<file path="config.mk">
export PLATFORM = asap7
export DESIGN_NAME = lms_log2_sched
export DESIGN_NICKNAME = d
export VERILOG_FILES = /design/src/rtl/lms_log2_sched.sv
export SDC_FILE = /design/constraint.sdc
export NUM_CORES = 1
export LEC_CHECK = 0
export ABC_AREA = 1
export ABC_CLOCK_PERIOD_IN_PS = 430
export BUFFER_PORTS_ARGS = -buffer_cell BUFx4_ASAP7_75t_R
export CAP_MARGIN = 10
export CELL_PAD_IN_SITES_DETAIL_PLACEMENT = 1
export CELL_PAD_IN_SITES_GLOBAL_PLACEMENT = 1
export CORE_MARGIN = 1
export CORE_UTILIZATION = 45
export CORNER = TC
export CTS_BUF_LIST = BUFx8_ASAP7_75t_R
export DETAILED_ROUTE_END_ITERATION = 16
export PLACE_DENSITY = 0.89
export RECOVER_POWER = 100
export SLEW_MARGIN = 0
export SYNTH_ARGS = -nofsm -noshare
export SYNTH_HDL_FRONTEND = slang
export SYNTH_SLANG_ARGS = --single-unit
</file>
<file path="constraint.sdc">
# times in ps, capacitances in fF
create_clock -name i_clk -period 430 [get_ports i_clk]
set_clock_uncertainty 20 [all_clocks]
set_input_delay 107.5 -clock i_clk [delete_from_list [all_inputs] [get_ports i_clk]]
set_output_delay 107.5 -clock i_clk [all_outputs]
set_load 2 [all_outputs]
</file>
<file path="src/rtl/lms_log2_sched.sv">
`default_nettype none
// +--------------------------------------------------------------------------+
// | lms_log2_sched: shares one log2 LUT across the L, M, S channels          |
// | Revision: 1.0                                                            |
// +--------------------------------------------------------------------------+
module lms_log2_sched #(
  parameter int W_IN    = 16,
  parameter int W_OUT   = 16,
  parameter int IDX_MAX = 255
) (
  input  logic             i_clk,
  input  logic             i_rst,
  input  logic             i_valid,
  output logic             o_ready,
  input  logic [W_IN-1:0]  i_L,
  input  logic [W_IN-1:0]  i_M,
  input  logic [W_IN-1:0]  i_S,
  output logic [W_IN-1:0]  o_log2_index,
  input  logic [W_OUT-1:0] i_log2_result,
  output logic             o_valid,
  input  logic             i_ready,
  output logic [W_OUT-1:0] o_log_L,
  output logic [W_OUT-1:0] o_log_M,
  output logic [W_OUT-1:0] o_log_S,
  output logic [2:0]       o_clip,
  output logic             o_busy
);

  typedef enum logic [2:0] {
    IDLE  = 3'd0,
    RUN_L = 3'd1,
    RUN_M = 3'd2,
    RUN_S = 3'd3,
    HOLD  = 3'd4
  } state_t;

  localparam logic [W_IN-1:0] c_idx_max = W_IN'(IDX_MAX);

  state_t            state_q, state_d;
  logic [W_IN-1:0]   idx_q, idx_d;
  logic [W_IN-1:0]   m_q, m_d;
  logic [W_IN-1:0]   s_q, s_d;
  logic [W_OUT-1:0]  log_l_q, log_l_d;
  logic [W_OUT-1:0]  log_m_q, log_m_d;
  logic [W_OUT-1:0]  log_s_q, log_s_d;
  logic [2:0]        clip_q, clip_d;

  logic [2:0]        w_clip;
  logic [W_IN-1:0]   w_l, w_m, w_s;
  logic              w_capture;

  always_comb begin
    w_clip = {(i_S > c_idx_max), (i_M > c_idx_max), (i_L > c_idx_max)};
    w_l    = w_clip[0] ? c_idx_max : i_L;
    w_m    = w_clip[1] ? c_idx_max : i_M;
    w_s    = w_clip[2] ? c_idx_max : i_S;
  end

  // The index is registered one step ahead so it is valid throughout each RUN cycle.
  always_comb begin
    state_d   = state_q;
    idx_d     = '0;
    m_d       = m_q;
    s_d       = s_q;
    log_l_d   = log_l_q;
    log_m_d   = log_m_q;
    log_s_d   = log_s_q;
    clip_d    = clip_q;
    o_ready   = 1'b0;
    w_capture = 1'b0;
    case (state_q)
      IDLE: begin
        o_ready   = 1'b1;
        w_capture = i_valid;
      end
      RUN_L: begin
        log_l_d = i_log2_result;
        idx_d   = m_q;
        state_d = RUN_M;
      end
      RUN_M: begin
        log_m_d = i_log2_result;
        idx_d   = s_q;
        state_d = RUN_S;
      end
      RUN_S: begin
        log_s_d = i_log2_result;
        state_d = HOLD;
      end
      HOLD: begin
        o_ready = i_ready;
        if (i_ready) begin
          w_capture = i_valid;
          state_d   = IDLE;
        end
      end
      default: state_d = IDLE;
    endcase
    if (w_capture) begin
      idx_d   = w_l;
      m_d     = w_m;
      s_d     = w_s;
      clip_d  = w_clip;
      state_d = RUN_L;
    end
  end

  always_ff @(posedge i_clk or negedge i_rst) begin
    if (!i_rst) begin
      state_q <= IDLE;
      idx_q   <= '0;
      m_q     <= '0;
      s_q     <= '0;
      log_l_q <= '0;
      log_m_q <= '0;
      log_s_q <= '0;
      clip_q  <= '0;
    end else begin
      state_q <= state_d;
      idx_q   <= idx_d;
      m_q     <= m_d;
      s_q     <= s_d;
      log_l_q <= log_l_d;
      log_m_q <= log_m_d;
      log_s_q <= log_s_d;
      clip_q  <= clip_d;
    end
  end

  assign o_log2_index = idx_q;
  assign o_valid      = (state_q == HOLD);
  assign o_busy       = (state_q != IDLE);
  assign o_log_L      = log_l_q;
  assign o_log_M      = log_m_q;
  assign o_log_S      = log_s_q;
  assign o_clip       = clip_q;

endmodule
`default_nettype wire

</file>
# After elaboration in Yosys (flattened, before gate mapping)

Cells that the tools add are included.

Reductions and logical operators: 3
$lt $le $gt $ge: 3
Multiplexer cells: 11
Equality and inequality tests: 6

Operator list:

| cell                                                            | count |
|---|---|
| 2-to-1 mux 16 bit                                               | 4 |
| greater-than comparator 16 x 8 -> 1 bit (second input constant) | 3 |
| one-hot mux 16 bit (2 select lines)                             | 1 |
| one-hot mux 3 bit (5 select lines)                              | 1 |
| == test 3 x 2 -> 1 bit (second input constant)                  | 2 |
| 2-to-1 mux 3 bit                                                | 2 |
| one-hot mux 1 bit (2 select lines)                              | 2 |
| == test 3 x 1 -> 1 bit (second input constant)                  | 1 |
| == test 3 bit (second input constant)                           | 1 |
| logical NOT 3 bit                                               | 1 |
| != test 3 x 1 -> 1 bit (second input constant)                  | 1 |
| nonzero test 3 bit                                              | 1 |
| != test 2 bit (second input constant)                           | 1 |
| AND reduction 2 bit                                             | 1 |
| 2-to-1 mux 1 bit                                                | 1 |

Input bits: 68
Register bits after elaboration: 102

# Depth between registers and ports, before layout

Gate-level depths: netlist of run 1.

Word-level depth: 4
Depth in mapped cells: 7

# Least setup slack after synthesis of run 1

Ideal clock, no wire load.

Path type: input port to flip-flop
Start: input port i_ready
End: register m_q[0]
Library setup time: 25.5 ps
Path slack: 158.6 ps
Arrival: 225.9 ps
Stages: 6
Data required time: 384.5 ps
Path through: NOR2x2 -> NOR2x2 -> NAND2x2 -> BUFx12f -> NAND2x2 -> OAI21x1

Longest elaborated chain between the ends: 2

RTL lines:

| element                            | RTL line | source |
|---|---|---|
| start, declared                    | 21       | `input logic i_ready,` |
| 2-to-1 mux 1 bit                   | 92       | `if (i_ready) begin` |
| one-hot mux 1 bit (2 select lines) | 71       | `case (state_q)` |
| end signal, assigned               | 121      | `m_q <= m_d;` |
| end, declared                      | 41       | `logic [W_IN-1:0] m_q, m_d;` |

Every way passes these cells.
A chain may end at the register's enable or synchronous reset.

# Worst setup path after layout of run 1

Start: register state_q[1]
End: register clip_q[1], in the netlist o_clip[1]

Longest elaborated chain between the ends: 2
Elaborated cells between the ends (all ways): 3
Classes of those cells: eq/ne: 1; mux: 1; reduce/logical: 1

RTL lines:

| element                                                   | RTL line | source |
|---|---|---|
| start, declared                                           | 39       | `state_t state_q, state_d;` |
| start signal, assigned                                    | 119      | `state_q <= state_d;` |
| == test 3 bit / logical NOT 3 bit (equally long branches) | 71       |  |
| one-hot mux 1 bit (2 select lines) (*)                    | 71       |  |
| end signal, assigned                                      | 126      | `clip_q <= clip_d;` |
| end, declared                                             | 46       | `logic [2:0] clip_q, clip_d;` |

Every way passes the cells marked *; elsewhere a longest branch is shown, timed or not.

==> results by group, run 1 <==
Run status
  • Outcome: finished with violations
  • Violated checks: max-slew violations

Timing
  • Period utilisation layout: 0.8604
  • Slew @ Worst Pin: 353.8 ps
  • RSZ-0062 raised after global routing: false
  • Relative slew margins: -0.1058
  • Final Hold Viols: 0
  • Final setup viols: 0
  • TNS Setup: 0 ps
  • Fin crit period: 370.0 ps
  • Fmax: 2.703 GHz
  • Fin. max-slew vios: 80

Yosys
  • Yosys reg bits: 79
  • Unique masters post-synth: 18
  • Dominant cell type by area after synthesis: DFFASRHQNx1
  • Yosys warning total: 1
  • Mapped Cells: 393
  • Largest family of logic cells by synthesized area: simple AND/OR/NAND/NOR gates
  • Dominant synthesized flop cell: DFFASRHQNx1
  • XOR/XNOR Fraction of Synth Area: 0
  • Simple-Gate Fraction of Synth Area: 0.2336
  • Cell Area, Synth: 58.17 um2
  • Adder-Cell Fraction of Synth Area: 0
  • Post-synth ARST share: 1.000
  • Synth top area cells: DFFASRHQNx1 51%, NOR2x1 9.9%, AO21x1 7.5%
  • Compound-gate portion of the synthesized area: 0.1494
  • Sequential area share after synthesis: 0.5148
  • Synth Area per Inst: 0.1480 um2
  • Top post-synthesis cells by count: 79 x DFFASRHQNx1, 79 x INVx1, 66 x NOR2x1, 50 x AO21x1, 27 x OAI21x1
  • Share of the synthesized area in the top cell type: 0.5148

Min path
  • Worst Hold End: o_log2_index[5]
  • Hold Crit Start: s_q[5]
  • Min-Delay Path Class: flip-flop to flip-flop
  • Hold depth: 3

Global routing
  • Largest net degree at the start of global routing: 80
  • Vias in the first global route: 4146
  • Gr usage total: 0.08836
  • First-pass GRT wire length: 2017 um
  • Grt ovf: 0

Critical path
  • Crit Path Max Fanout: 14
  • R2r setup slk: 60 ps
  • FF-to-FF Start: state_q[1]
  • Worst R2R End: o_clip[1]
  • Worst Path Arrival: 381 ps
  • WS Path Type: flip-flop to flip-flop
  • FF-to-FF path depth: 6
  • Worst setup SP type: flip-flop
  • Worst Setup SP: state_q[1]
  • Critical Path Sink Type: flip-flop
  • Worst endpoint required time: 441 ps

Clock tree
  • Worst-path clk slew: 16 ps
  • Hold buffers post-CTS: 0
  • Num CTS Buffers: 9
  • CTS resizes: 0
  • Root Buffer: BUFx8
  • TritonCTS clock tree: done
  • Post-CTS setup buffers: 0
  • Clock Sink Count: 79
  • Skew-Pair Late Insertion Delay: 53 ps
  • Longest Clk Path Bufs: 2
  • H-tree depth: 3

Cells and area
  • Finished Core Util: 0.6190
  • Fillers: 929
  • Share of post-route cells with drive strength above 1: 0.2768
  • NumNets Final: 671
  • Area delta synth->final: 33.58%
  • Ant. Diodes: 0

Job
  • Max_cap viols: 0

Floorplan
  • Core Rows: 41
  • Placeable Area: 125.5 um2
  • Die area: 178.7 um2
  • Starting Density: 0.4634
  • Chip Width: 13.37 um
  • # IOs: 138
  • Die Y: 13.37 um

Drt
  • Via Count: 3920
  • Routed WL: 1220 um
  • Wl on M2: 424 um
  • Via/cell ratio: 5.689
  • Initial DRT Pass Iterations: 3
  • Residual DRC count: 0
  • DR WL/cell: 1.771 um
  • DR WL M3: 616 um
  • Number of routed nets with antenna violations: 0
  • DR WL M4: 101 um
  • 1st-iter DRT viols: 77

Power
  • Cell Pwr Density: 15550 nW/um2
  • Static Leak: 50.14 nW
  • Worst VDD drop: 4815 uV

Placed design
  • PortBufs: 137
  • Post-DP HPWL: 986.2 um
  • GPL Wtd Cong: 0.5274
[through the flow]
step	total power [mW]	hold slack (ps)	instance area [um2]	std cells	setup slack, ps
after CTS	1.236	54.70	78.37	689	73.33
after global placement	1.065	52.72	76.31	674	89.63
after floorplan	0.8837	50.71	61.59	471	158.6
after detailed placement	1.080	55.35	76.31	674	86.29
final	1.209	51.54	77.71	689	60.02
after global routing	1.262	53.82	77.71	689	45.83
[worst max path at each step]
stage / depth (start not counted) / to / slack [ps]
after floorplan: 6 / m_q[0] / 159
after global placement: 7 / o_clip[1] / 90
after detailed placement: 7 / o_clip[1] / 86
after CTS: 4 / o_busy / 73
after global routing: 6 / s_q[1] / 46
final: 6 / o_clip[1] / 60
[cell usage in the layout, fill, tap and decap left out, drive strengths merged]
master | synthesis | routed
AND3 | 1 | 1
AO21 | 50 | 50
AOI22 | 8 | 8
BUF | 24 | 155
DFFASRHQN | 79 | 79
INV | 79 | 84
NAND2 | 30 | 30
NOR2 | 68 | 68
NOR3 | 24 | 24
OAI21 | 27 | 27
OR2 | 1 | 1
TIEHI | 1 | 79
TIELO | 1 | 1
[metal layers]
layer | global-route usage | part of all wire | vias to the layer above
M1 | - | - | 1534
M6 | 0 | 0 | 0
M7 | 0 | 0 | -
M2 | 0.1839 | 0.35 | 2069
M3 | 0.1816 | 0.50 | 230
M5 | 0.04308 | 0.063 | 2
M4 | 0.02697 | 0.083 | 85
[power by group]
group | leakage, nW | total (mW) | switching, mW | internal, mW
combinational | 33.9 | 0.617 | 0.322 | 0.295
clock | 2.67 | 0.155 | 0.0733 | 0.0820
sequential | 13.6 | 0.436 | 0.0659 | 0.370
[logic make-up (layout without fill, tap and decap cells)]
family	count (synthesis)	after routing
flops	79	79
buf+inv	103	239
simple gates	124	124
compound gates	85	85
other cells	2	80
[worst max-delay path, stage by stage, from the launching register on]
cell and delay [ps]:
DFFASRHQNx1 75, NAND2x1 39, NOR2x2 22, NAND2x1 72
BUFx2 81, NAND2x1 22, OAI21x1 11
[final cells by class]
type | count | area (um2) | share of cell area
clock buffer | 10 | 1.750 | 0.02251
clock inverter | 5 | 0.3062 | 0.003940
inverter | 79 | 3.455 | 0.04447
multi-input combinational | 209 | 21.75 | 0.2799
sequential | 79 | 29.95 | 0.3854
tap | 82 | 2.391 | 0.03077
tie | 80 | 3.499 | 0.04503
timing repair buffer | 145 | 14.61 | 0.1880
[sequential cells by signal, indices dropped and copies added (netlist names)]
register	flops
o_log2_index	9
state_q	3
s_q	8
o_log_S	16
o_clip	3
o_log_L	16
m_q	8
o_log_M	16
Power figures use the tool's default switching activity.
==> run 2: changes to the inputs <==
--- a/constraint.sdc
+++ b/constraint.sdc
@@ -4,3 +4,3 @@
 set_input_delay 107.5 -clock i_clk [delete_from_list [all_inputs] [get_ports i_clk]]
 set_output_delay 107.5 -clock i_clk [all_outputs]
-set_load 2 [all_outputs]
+set_load 10 [all_outputs]
==> results by group, run 2 (synthesized netlist as in run 1, its figures left out) <==
Drt
  • Number of routed nets with antenna violations: 0
  • Routed WL: 1243 um
  • Residual DRC count: 0
  • Wl on M2: 431 um
  • DR WL M3: 625 um
  • Via/cell ratio: 5.781
  • DR WL/cell: 1.812 um
  • DR WL M4: 111 um
  • Via Count: 3966
  • Initial DRT Pass Iterations: 4
  • 1st-iter DRT viols: 95

Timing
  • TNS Setup: 0 ps
  • Final Hold Viols: 0
  • Fin. max-slew vios: 80
  • Slew @ Worst Pin: 397.2 ps
  • Fin crit period: 372.9 ps
  • Fmax: 2.681 GHz
  • Period utilisation layout: 0.8673
  • Relative slew margins: -0.2413
  • Final setup viols: 0
  • RSZ-0062 raised after global routing: false

Critical path
  • R2r setup slk: 84 ps
  • Crit Path Max Fanout: 4
  • Worst setup SP type: flip-flop
  • Critical Path Sink Type: output pin
  • WS Path Type: flip-flop to output pin
  • Worst Path Arrival: 245 ps
  • FF-to-FF path depth: 5
  • Worst endpoint required time: 303 ps

Floorplan
  • Core Rows: 41
  • Starting Density: 0.4634
  • Die Y: 13.37 um
  • Placeable Area: 125.5 um2
  • Chip Width: 13.37 um
  • Die area: 178.7 um2
  • # IOs: 138

Job
  • Max_cap viols: 0

Clock tree
  • Clock Sink Count: 79
  • Longest Clk Path Bufs: 2
  • H-tree depth: 3
  • Worst-path clk slew: 16 ps
  • TritonCTS clock tree: done
  • Hold buffers post-CTS: 0
  • Root Buffer: BUFx8
  • CTS resizes: 0
  • Post-CTS setup buffers: 0
  • Num CTS Buffers: 9
  • Skew-Pair Late Insertion Delay: 54 ps

Run status
  • Outcome: finished with violations
  • Violated checks: max-slew violations

Power
  • Power consumption: 1.410 mW
  • Cell Pwr Density: 18740 nW/um2
  • Worst VDD drop: 6780 uV
  • Static Leak: 45.85 nW

Placed design
  • Placed Cells: 672
  • Placed Area: 76.31 um2
  • PortBufs: 137
  • GPL Wtd Cong: 0.5228
  • Post-DP HPWL: 975.9 um

Cells and area
  • Sequential Area: 29.95 um2
  • Fillers: 949
  • Ant. Diodes: 0
  • Finished Core Util: 0.5991
  • Area of the multi-input gates: 21.52 um2
  • Most common cell after layout, fill and taps aside: INVx1
  • Fin cells: 686
  • Area delta synth->final: 29.27%
  • Commonest cells after routing, fill and taps aside: 80 x INVx1, 79 x DFFASRHQNx1, 79 x TIEHIx1
  • Finished Cell Area: 75.20 um2
  • Share of post-route cells with drive strength above 1: 0.2666
  • NumNets Final: 669

Min path
  • Min-Delay Path Class: flip-flop to flip-flop
  • Hold depth: 3

Global routing
  • Grt ovf: 0
  • Vias in the first global route: 4157
  • Gr usage total: 0.08842
  • Largest net degree at the start of global routing: 80
  • First-pass GRT wire length: 2018 um
[run 2: changes by cell type in the layout (fill, tap and decap cells not counted)]
cell,before,now
BUFx10,0,1
BUFx2,8,76
BUFx4,136,66
BUFx6f,1,0
BUFx8,10,9
INVx2,3,1
INVx3,0,2
NAND2x1,24,28
NAND2x2,6,2
[run 2: area by class of cell]
class                   count  area share
flip-flops and latches     79      0.3982
multi-input cells         209      0.2862
repair buffers            143      0.1660
tie cells                  80     0.04653
inverters                  79     0.04595
well taps                  82     0.03180
clock buffers               9     0.02094
clock inverters             5    0.004459
[run 2: final timing paths]
path / startpoint / endpoint
max: state_q[1] / o_busy
min: m_q[6] / o_log2_index[6]
max reg2reg: state_q[2] / o_log_M[4]
min reg2reg: m_q[6] / o_log2_index[6]
max in group asynchronous: i_rst / o_log_L[8]
min in group asynchronous: i_rst / m_q[2]
[run 2: critical path, stage by stage, from the launching register on]
cell	delay (ps)
DFFASRHQNx1	76
NAND2x1	39
INVx1	20
NAND2x1	13
BUFx2	41
[run 2: routing by layer]
metal / track usage / vias to the layer above / share of wire
M1: - / 1529 / -
M2: 0.1816 / 2114 / 0.35
M3: 0.1824 / 237 / 0.50
M4: 0.03210 / 86 / 0.089
M5: 0.03936 / 0 / 0.060
M6: 0 / 0 / 0
M7: 0 / - / 0
[run 2: where the power goes]
group	internal [mW]	switching (mW)
Clock	0.0750	0.0748
Combinational	0.246	0.578
Sequential	0.370	0.0657
Total	0.691	0.719
[run 2: metrics by stage]
step,hold slack (ps),setup slack (ps)
2_1_floorplan,50.71,130.4
3_3_place_gp,52.90,95.26
3_5_place_dp,52.58,89.20
4_1_cts,52.18,64.52
5_1_grt,52.65,44.58
6_report,49.95,57.07
==> run 3: changes to the inputs <==
Settings changed: ABC_AREA 1 to unset, CORE_UTILIZATION 45 to 44.
==> results by group, run 3 <==
Global routing
  • Gr usage total: 0.09025
  • Grt ovf: 0
  • First-pass GRT wire length: 1929 um
  • Largest net degree at the start of global routing: 80
  • Vias in the first global route: 3992

Min path
  • Worst Hold End: s_q[6]
  • Min-Delay Path Class: flip-flop to flip-flop
  • Hold depth: 2
  • Hold Crit Start: s_q[6]

Power
  • Power consumption: 1.277 mW
  • Cell Pwr Density: 18100 nW/um2
  • Static Leak: 48.83 nW
  • Worst VDD drop: 7682 uV

Drt
  • Via Count: 3837
  • Via/cell ratio: 5.867
  • Number of routed nets with antenna violations: 0
  • Routed WL: 1196 um
  • Initial DRT Pass Iterations: 3
  • DR WL/cell: 1.829 um
  • 1st-iter DRT viols: 98
  • Residual DRC count: 0

Clock tree
  • Worst-path clk slew: 16 ps
  • H-tree depth: 3
  • Root Buffer: BUFx8
  • Hold buffers post-CTS: 0
  • TritonCTS clock tree: done
  • Skew-Pair Late Insertion Delay: 53 ps
  • Num CTS Buffers: 9
  • CTS resizes: 0
  • Clock Sink Count: 79
  • Post-CTS setup buffers: 0
  • Longest Clk Path Bufs: 2

Cells and area
  • NumNets Final: 637
  • Finished Core Util: 0.5989
  • Area delta synth->final: 33.97%
  • Ant. Diodes: 0
  • Most common cell after layout, fill and taps aside: INVx1
  • Share of post-route cells with drive strength above 1: 0.3449
  • Commonest cells after routing, fill and taps aside: 81 x INVx1, 79 x DFFASRHQNx1, 79 x TIEHIx1
  • Fillers: 910

Timing
  • Relative slew margins: -0.1322
  • Fmax: 2.592 GHz
  • Period utilisation layout: 0.8973
  • Slew @ Worst Pin: 362.3 ps
  • Fin crit period: 385.9 ps
  • RSZ-0062 raised after global routing: false
  • Final setup viols: 0
  • Fin. max-slew vios: 80
  • TNS Setup: 0 ps
  • Final Hold Viols: 0

Floorplan
  • Die Y: 12.94 um
  • Placeable Area: 117.8 um2
  • Core Rows: 40
  • Chip Width: 12.94 um
  • # IOs: 138
  • Die area: 167.4 um2
  • Starting Density: 0.4470

Critical path
  • Worst setup SP type: flip-flop
  • FF-to-FF path depth: 4
  • Critical Path Sink Type: output pin
  • FF-to-FF Start: state_q[2]
  • Worst Path Arrival: 258 ps
  • Worst R2R End: o_log_L[6]
  • Worst endpoint required time: 303 ps
  • Crit Path Max Fanout: 15
  • R2r setup slk: 81 ps
  • WS Path Type: flip-flop to output pin

Yosys
  • Post-synth ARST share: 1.000
  • Unique masters post-synth: 21
  • Yosys reg bits: 79
  • Dominant cell type by area after synthesis: DFFASRHQNx1
  • Yosys warning total: 1
  • Share of the synthesized area in the top cell type: 0.5687
  • Dominant synthesized flop cell: DFFASRHQNx1
  • Top-count cell post-synth: INVx1
  • Synth top area cells: DFFASRHQNx1 57%, AO21x1 8.6%, NOR2x1 8.1%
  • Cell Area, Synth: 52.66 um2
  • Top post-synthesis cells by count: 80 x INVx1, 79 x DFFASRHQNx1, 52 x AO21x1, 49 x NOR2x1, 27 x OA21x2
  • Synth Area per Inst: 0.1435 um2
  • Mapped Cells: 367
  • Sequential area share after synthesis: 0.5687

Job
  • Max_cap viols: 0

Run status
  • Outcome: finished with violations
  • Violated checks: max-slew violations

Placed design
  • Post-DP HPWL: 925.4 um
  • GPL Wtd Cong: 0.5458
  • PortBufs: 137
## run 3: changes by cell type after synthesis, sizes merged, moves of 8 or more
cell | before | now
OA21 | 0 | 27
NAND2 | 30 | 1
AOI22 | 8 | 0
NOR3 | 24 | 0
AO21 | 50 | 60
OR3 | 0 | 16
NOR2 | 68 | 49
AO22 | 0 | 8
OAI21 | 27 | 0
## run 3: layout make-up
type,count,area (um2),share of cell area
Clock buffer,13,2.274,0.03224
Clock inverter,3,0.1895,0.002687
Inverter,80,3.499,0.04960
Multi-Input combinational cell,179,16.68,0.2364
Sequential cell,79,29.95,0.4245
Tap cell,80,2.333,0.03306
Tie cell,80,3.499,0.04960
Timing Repair Buffer,140,12.13,0.1719
## run 3: logic make-up after synthesis
| group | share of synthesized area |
|---|---|
| AO/OA/AOI/OAI | 0.1764 |
| AND/OR/NAND/NOR | 0.1426 |
| flip-flops | 0.5687 |
| buffers and inverters | 0.1107 |
| other | 0.001661 |
## run 3: worst max-delay path by stage
stage | start | end | slack, ps | depth (start not counted)
2_1_floorplan | state_q[2] | o_busy | 129 | 3
3_3_place_gp | i_ready | o_ready | 85 | 3
3_5_place_dp | i_ready | o_ready | 84 | 3
4_1_cts | state_q[2] | o_ready | 39 | 2
5_1_grt | state_q[2] | o_ready | 35 | 2
6_report | state_q[2] | o_ready | 44 | 2
## run 3: power by group
group / internal [mW] / total [mW] / switching, mW
Clock: 0.104 / 0.178 / 0.0743
Combinational: 0.231 / 0.717 / 0.486
Sequential: 0.323 / 0.382 / 0.0591
## run 3: worst max-delay path: stages, from the launching register on
cell and delay [ps]:
DFFASRHQNx1 104, OA211x2 57, BUFx2 43
## run 3: per-stage QoR
step | area [um2] | worst slack (ps) | hold WS, ps | instances
global route | 70.55 | 35.17 | 54.23 | 654
global placement | 70.38 | 85.20 | 51.39 | 638
floorplan | 56.07 | 129.0 | 49.87 | 445
detailed placement | 70.38 | 83.96 | 51.65 | 638
finish | 70.55 | 44.14 | 51.98 | 654
CTS | 72.84 | 38.87 | 51.80 | 654
## run 3: layer usage
layer / vias to the layer above / track usage / share of wire / wire length (um)
M5: 0 / 0.04325 / 0.061 / 73
M2: 2063 / 0.1831 / 0.35 / 416
M6: 0 / 0 / 0 / 0
M3: 234 / 0.1870 / 0.49 / 588
M1: 1459 / - / - / -
M4: 81 / 0.03159 / 0.098 / 117
M7: - / 0 / 0 / 0
